File: config.mk
export PLATFORM = asap7
export DESIGN_NAME = cond_issue_ctrl
export DESIGN_NICKNAME = d
export VERILOG_FILES = /design/src/rtl/cond_issue_ctrl.sv
export SDC_FILE = /design/constraint.sdc
export NUM_CORES = 1
export LEC_CHECK = 0
export BUFFER_PORTS_ARGS = -buffer_cell BUFx2_ASAP7_75t_R
export CORE_MARGIN = 1
export CORE_UTILIZATION = 30
export CORNER = WC
export DETAILED_ROUTE_END_ITERATION = 6
export SLEW_MARGIN = 40
export SYNTH_ARGS = -nofsm -noshare
export SYNTH_HDL_FRONTEND = slang
export SYNTH_SLANG_ARGS = --single-unit
File: constraint.sdc
# times in ps, capacitances in fF
create_clock -name clk -period 592 [get_ports clk]
set_input_delay 148 -clock clk [delete_from_list [all_inputs] [get_ports clk]]
set_output_delay 148 -clock clk [all_outputs]
set_load 5 [all_outputs]
File: src/rtl/cond_issue_ctrl.sv
// rtl/cond_issue_ctrl.sv - NZCV holder, ARM condition evaluation and flag-hazard issue stall.
// Optional feature macro: COND_FLAG_BYPASS_EN (forward flag_in to the instruction issued with flag_we).
module cond_issue_ctrl #(
  parameter int MUL_LAT = 3
) (
  input  logic       clk,
  input  logic       rst_n,
  input  logic       in_valid,
  output logic       in_ready,
  input  logic [3:0] in_cond,
  input  logic       in_set_flags,
  input  logic       in_multi,
  input  logic       flag_we,
  input  logic [3:0] flag_in,
  output logic       ex_valid,
  output logic       ex_exec,
  output logic [3:0] nzcv,
  output logic       flags_busy,
  output logic       err
);

  typedef enum logic {IDLE, PEND} state_t;

  localparam logic [3:0] LAT_MULTI = 4'(MUL_LAT);

  state_t     state, state_n;
  logic [3:0] cnt, cnt_n;
  logic [3:0] nzcv_n;
  logic       err_n;
  logic [3:0] f_eff;
  logic       pass;
  logic       issue;
  logic       setter;

  always_ff @(posedge clk or negedge rst_n) begin
    if (!rst_n) begin
      state    <= IDLE;
      cnt      <= 4'd0;
      nzcv     <= 4'd0;
      err      <= 1'b0;
      ex_valid <= 1'b0;
      ex_exec  <= 1'b0;
    end else begin
      state    <= state_n;
      cnt      <= cnt_n;
      nzcv     <= nzcv_n;
      err      <= err_n;
      ex_valid <= issue;
      ex_exec  <= issue & pass;
    end
  end

  always_comb begin
    in_ready = 1'b0;
    if (rst_n) begin
      if (state == IDLE) begin
        in_ready = 1'b1;
      end else begin
`ifdef COND_FLAG_BYPASS_EN
        in_ready = flag_we;
`else
        in_ready = 1'b0;
`endif
      end
    end
  end

  // Flags seen by the instruction being issued this cycle.
  always_comb begin
    f_eff = nzcv;
`ifdef COND_FLAG_BYPASS_EN
    if (state == PEND && flag_we) f_eff = flag_in;
`endif
  end

  always_comb begin
    pass = 1'b0;
    case (in_cond)
      4'd0:  pass = f_eff[2];
      4'd1:  pass = !f_eff[2];
      4'd2:  pass = f_eff[1];
      4'd3:  pass = !f_eff[1];
      4'd4:  pass = f_eff[3];
      4'd5:  pass = !f_eff[3];
      4'd6:  pass = f_eff[0];
      4'd7:  pass = !f_eff[0];
      4'd8:  pass = f_eff[1] && !f_eff[2];
      4'd9:  pass = !f_eff[1] || f_eff[2];
      4'd10: pass = (f_eff[3] == f_eff[0]);
      4'd11: pass = (f_eff[3] != f_eff[0]);
      4'd12: pass = !f_eff[2] && (f_eff[3] == f_eff[0]);
      4'd13: pass = f_eff[2] || (f_eff[3] != f_eff[0]);
      default: pass = 1'b1;
    endcase
  end

  assign issue  = in_valid & in_ready;
  assign setter = issue & in_set_flags & pass;

  always_comb begin
    state_n = state;
    cnt_n   = cnt;
    nzcv_n  = nzcv;
    err_n   = err;
    case (state)
      IDLE: begin
        if (flag_we) begin
          nzcv_n = flag_in;
          err_n  = 1'b1;
        end
        if (setter) begin
          state_n = PEND;
          cnt_n   = in_multi ? LAT_MULTI : 4'd1;
        end
      end
      PEND: begin
        if (flag_we) begin
          nzcv_n = flag_in;
          if (setter) begin
            state_n = PEND;
            cnt_n   = in_multi ? LAT_MULTI : 4'd1;
          end else begin
            state_n = IDLE;
            cnt_n   = 4'd0;
          end
        end else if (cnt == 4'd1) begin
          // Write-back never arrived: give up waiting and flag the protocol breach.
          state_n = IDLE;
          cnt_n   = 4'd0;
          err_n   = 1'b1;
        end else begin
          cnt_n = cnt - 4'd1;
        end
      end
      default: begin
        state_n = IDLE;
        cnt_n   = 4'd0;
      end
    endcase
  end

  assign flags_busy = (state == PEND);

endmodule

==> impl_metrics.tcl, run 1 <==
set metrics [dict create \
    place.detailed.hpwl_um 159.1 \
    cts_root_buf "BUFx2" \
    synth.area.top_cells "DFFASRHQNx1 41%, AO21x1 5.5%, INVx1 5.5%" \
    drt_iter0_drc 4 \
    crit_arrival_ps 475 \
    fin_util_pct 39.89 \
    die_w_um 8.073 \
    cts_setup_buffers 0 \
    placement_rows 22 \
    htreeDepth 1 \
    synth_area_um2 11.07 \
    synth_ff_type "DFFASRHQNx1" \
    nNetsFinal 129 \
    io_pins 23 \
    maxUsedRoutingLayer "M5" \
    hold_viol_final 0 \
    grt_pass1_wl_um 322 \
    outcome "finished clean" \
    core_area_um2 35.60 \
    crit_path_start_kind "register" \
    finalSetupViolCount 0 \
    crit_fanout 5 \
    drc 0 \
    die_h_um 8.073 \
    hold_class "input port to asynchronous set/reset pin" \
    start_util_pct 31.08 \
    drv_slew 0 \
    yosysMostFrequentCell "INVx1" \
    place.gp.congestion 0.4789 \
    final_layout_size_suffix_gt1_share_pct 36.28 \
    overflow 0 \
    ys_async_sr_fraction_pct 100.0 \
    avgSynthCellArea_um2 0.1350 \
    synth_xor_area_share_pct 9.091 \
    relSlewSlack_pct 62.75 \
    cts_tree "built" \
    p_per_area_nw_per_um2 3834 \
    p_total_uw 54.45 \
    crit_path_end_kind "register" \
    n_antenna_cell 0 \
    synthAdderAreaFrac_pct 0 \
    path_clk_slew_ps 33 \
    wire_per_inst_um 1.185 \
    cts_resized 0 \
    netlist_instances 82 \
    fin_crit_sh_pct 75.18 \
    critPathRequiredTime_ps 622 \
    cts_buffers 3 \
    ys_seq_area_share_pct 41.11 \
    tightest_slew_ps 119.2 \
    synth_compound_area_share_pct 18.31 \
    cts.path.max_buffers 2 \
    numClockSinks 12 \
    critical_path_class "register to register" \
    clock_skew_ps 4.434 \
    yosysWarnings 1 \
    leakagePower_uw 0.1251 \
    fin_crit_ps 445.1 \
    ant_nets 0 \
    wl_m2_um 67 \
    yosysUniqueCellTypes 27 \
    portBuffers 22 \
    grtUsageTotal_pct 3.915 \
    wl_m3_um 89 \
    grt_setup_unrepaired "false" \
    synth_seq_cells 12 \
    synth_simple_gate_area_share_pct 21.48 \
    clk_latency_ps 59 \
    dieArea_um2 65.17 \
    yosys.area.top_type "DFFASRHQNx1" \
    netlist_top_cells_count "14 x INVx1, 12 x DFFASRHQNx1, 7 x AO21x1" \
    ctsHoldBuffers 0 \
    grt_pass1_vias 778 \
    area_growth_pct 28.33 \
    tns_ps 0 \
    synth_comb_area_leader "simple AND/OR/NAND/NOR gates" \
    synth_top_area_share_pct 41.11 \
    viasPerCell 4.873 \
    wirelength_um 186 \
    grt_max_degree 15 \
    cap_violations 0 \
    vdd_ir_drop_max_uv 641.5 \
    fmax_mhz 2247 \
    wl_m4_um 12 \
    dr.pass1.iters 2 \
    via_count 765 \
]
[stage by stage]
stage | hold slack, ps | instance area (um2) | instances | setup slack, ps
final | 90.04 | 14.20 | 157 | 146.9
after detailed placement | 119.6 | 13.98 | 154 | 93.76
after global routing | 88.10 | 14.20 | 157 | 133.5
after floorplan | 109.9 | 11.55 | 93 | 110.3
after CTS | 90.84 | 14.20 | 157 | 144.2
after global placement | 117.9 | 13.98 | 154 | 96.36
[cell families (layout without fill, tap and decap cells)]
group	after synthesis	in the layout
other	1	12
and+or+nand+nor	26	26
buffers and inverters	19	39
AOI/OAI and AO/OA	18	18
DFF	12	12
xor gates and xnor gates	6	6
[where the power goes]
| group | internal, uW | total (uW) | switching (uW) |
|---|---|---|---|
| Sequential | 20.0 | 24.3 | 4.27 |
| Clock | 4.06 | 9.73 | 5.66 |
| Combinational | 10.8 | 20.5 | 9.60 |
[metal layers]
layer	vias to the layer above	global-route usage, %
M1	309	-
M2	399	7.551
M3	40	7.479
M4	17	1.133
M5	0	3.239
M6	0	0
M7	-	0
[final timing paths]
kind | startpoint | to | slack (ps) | cells after the start
min in group clk | in_valid | ex_valid | 112 | 2
setup / recovery | nzcv[3] | cnt[3] | 147 | 7
hold reg to reg | cnt[2] | cnt[2] | 119 | 2
hold / removal | rst_n | nzcv[3] | 90 | 1
setup reg to reg | nzcv[3] | cnt[3] | 147 | 7
max in group asynchronous | rst_n | cnt[3] | 474 | 1
[state kept, by name (all words and copies together), names as in the netlist]
signal	count
ex_valid	1
flags_busy	1
cnt	4
ex_exec	1
err	1
nzcv	4
[final cells by class]
| class | count | area, um2 |
|---|---|---|
| fill | 202 | 21.40 |
| multi-input combinational | 50 | 5.409 |
| sequential | 12 | 4.549 |
| timing repair buffer | 22 | 1.604 |
| tap | 44 | 1.283 |
| inverter | 14 | 0.6124 |
| tie | 12 | 0.5249 |
| clock buffer | 3 | 0.2187 |
[critical path: stages (launching register included)]
cell	delay, ps
DFFASRHQNx1	121
AND2x2	49
AO21x1	35
XOR2x2	51
AOI221x1	20
OA211x2	73
NAND2x2	28
AO32x1	38
[placed cells by master (no fill, tap or decap), drive strengths merged, types with 2 or more instances in the layout]
cell / instances
NAND2: 4
OA21: 3
AOI21: 2
NOR2: 6
DFFASRHQN: 12
INV: 14
TIEHI: 12
XOR2: 3
OR2: 2
AND3: 4
AND4: 3
BUF: 25
AO21: 7
AND2: 6
XNOR2: 3
Note: power is estimated with default switching activity, not from simulation.
==> inputs of run 2 (changes only) <==
Settings changed: ABC_AREA set to 1.
Clock period 592 ps to 410 ps, I/O delays scaled along.
==> run 2 against run 1 <==
Compared with the run above: critical path depth shrank 4; clock skew grew 0.57 ps; synthesized area grew 31%; hold slack lost 25 ps; total power grew 74%; sequential cell count is the same; highest routed layer unchanged.
==> impl_metrics.tcl, run 2 <==
set metrics [dict create \
    cp_common_cell "BUFx2" \
    placement_rows 25 \
    synth_top_area_share_pct 31.29 \
    area_growth_pct 30.09 \
    crit_arrival_ps 294 \
    fmax_mhz 2524 \
    layout_common_cells "36 x BUFx2, 16 x NOR2x1, 15 x INVx1" \
    avgSynthCellArea_um2 0.1242 \
    fin_hold_ws_ps 65.40 \
    die_h_um 8.960 \
    synth_seq_cells 12 \
    drv_slew 0 \
    overflow 0 \
    reg_top3 "cnt: 4 flops, nzcv: 4 flops" \
    slowest_stage "DFFASRHQNx1" \
    cts_tree "built" \
    grt_pass1_vias 1085 \
    hold_class "input port to asynchronous set/reset pin" \
    placed_cell_area_um2 18.21 \
    hold_viol_final 0 \
    outcome "finished clean" \
    synth_ff_type "DFFASRHQNx1" \
    cts_setup_buffers 0 \
    dieArea_um2 80.28 \
    multi_input_area_um2 8.384 \
    clk_latency_ps 61 \
    netlist_instances 117 \
    crit_path_start_kind "register" \
    crit_path_end_kind "output pin" \
    drc 0 \
    via_count 1077 \
    cap_violations 0 \
    reg2reg_from "nzcv[0]" \
    portBuffers 22 \
    netlist_top_cells_count "16 x NOR2x1, 15 x INVx1, 12 x DFFASRHQNx1, 12 x OAI21x1, 11 x NAND2x1" \
    p_per_area_nw_per_um2 5010 \
    crit_fanout 4 \
    core_area_um2 46.66 \
    drt_iter0_drc 8 \
    yosysMostFrequentCell "NOR2x1" \
    critical_path_class "register to output pin" \
    die_w_um 8.960 \
    yosys.area.top_type "DFFASRHQNx1" \
    final_layout_size_suffix_gt1_share_pct 35.80 \
    seq_area_um2 4.549 \
    place.detailed.hpwl_um 239.5 \
    critical_path.cell_chain "BUFx2, INVx1, BUFx2" \
    ant_nets 0 \
    synth_area_um2 14.54 \
    numClockSinks 12 \
    cts_resized 0 \
    cts_root_buf "BUFx2" \
    vdd_ir_drop_max_uv 1179 \
    cp_num_buf_inv 3 \
    grt_pass1_wl_um 476 \
    clock_skew_ps 5.005 \
    grtUsageTotal_pct 4.612 \
    yosysUniqueCellTypes 26 \
    wire_per_inst_um 1.283 \
    place.gp.congestion 0.5222 \
    tns_ps 0 \
    final_common_cell "BUFx2" \
    n_antenna_cell 0 \
    synth.area.top_cells "DFFASRHQNx1 31%, NOR2x1 9.6%, OAI21x1 9.6%" \
    fill_cells 243 \
    viasPerCell 5.080 \
    htreeDepth 1 \
    critPathTopFamily "flip-flops" \
    max_stage_delay_ps 126 \
    wl_m4_um 20 \
    io_pins 23 \
    ys_async_sr_fraction_pct 100.0 \
    wl_m3_um 133 \
    start_util_pct 31.16 \
    ys_seq_area_share_pct 31.29 \
    ctsHoldBuffers 0 \
    cts.path.max_buffers 2 \
    fin_crit_sh_pct 96.62 \
    setup_slack_ps 13.84 \
    grt_setup_unrepaired "false" \
    cts_buffers 3 \
    path_clk_slew_ps 37 \
    leakagePower_uw 0.1722 \
    relSlewSlack_pct 71.36 \
    preCtsSetupSlack_ps -0.2092 \
    fin_area_um2 18.91 \
    fin_crit_ps 396.2 \
    dr.pass1.iters 5 \
    wl_m2_um 107 \
    crit_start "nzcv[0]" \
    nNetsFinal 177 \
    finalSetupViolCount 0 \
    grt_max_degree 14 \
    critPathRequiredTime_ps 308 \
    tightest_slew_ps 91.66 \
    yosysWarnings 1 \
    wirelength_um 272 \
]
==> run 2: changes by cell type after synthesis, moves of 4 or more <==
| cell | change |
|---|---|
| NAND2x1 | +8 |
| INVx2 | +5 |
| OAI21x1 | +11 |
| NOR2x1 | +10 |
| AOI21x1 | +6 |
| NAND3x1 | +4 |
==> run 2: per-stage QoR <==
step	cells	total power, uW	utilization (%)
4_1_cts	208	94.26	39.88
3_3_place_gp	204	72.59	39.03
2_1_floorplan	128	65.39	-
5_1_grt	212	99.05	40.53
3_5_place_dp	204	73.13	39.03
6_report	212	94.74	40.53
==> run 2: routing by layer <==
| metal | vias to the layer above | global-route usage, % | part of all wire [%] |
|---|---|---|---|
| M7 | - | 0 | 0 |
| M6 | 0 | 0 | 0 |
| M5 | 0 | 1.484 | 4.0 |
| M4 | 12 | 1.731 | 7.4 |
| M3 | 44 | 9.161 | 49 |
| M2 | 577 | 10.04 | 39 |
| M1 | 444 | - | - |
==> run 2: worst paths after layout <==
| path | to | slack [ps] | cells after the start |
|---|---|---|---|
| worst max register to register | cnt[0] | 17 | 7 |
| max in group asynchronous | nzcv[1] | 314 | 2 |
| worst max-delay path | nzcv[0] | 14 | 3 |
| worst min register to register | cnt[2] | 95 | 1 |
| worst min-delay path | flags_busy | 65 | 2 |
| min in group clk | ex_valid | 67 | 2 |
==> run 2: cell type report <==
class	count	area share (%)
multi-input cells	78	44.33
flip-flops and latches	12	24.06
inverters	22	5.860
tie cells	12	2.776
clock buffers	4	2.082
repair buffers	34	13.18
well taps	50	7.710
==> run 2: kinds of logic (layout without fill, tap and decap cells) <==
| group | after synthesis | count (layout) | synth area share (%) |
|---|---|---|---|
| XOR/XNOR | 3 | 3 | 3.310 |
| buffers and inverters | 26 | 60 | 10.73 |
| flip-flops | 12 | 12 | 31.29 |
| other | 1 | 12 | 0.3009 |
| AO/OA/AOI/OAI | 28 | 28 | 21.36 |
| AND/OR/NAND/NOR | 47 | 47 | 33.00 |
==> run 2: where the power goes <==
part	total (uW)	switching, uW	internal, uW
Sequential	34.8	7.01	27.8
Combinational	38.5	21.6	16.8
Clock	21.4	9.18	12.2
Total	94.7	37.8	56.8
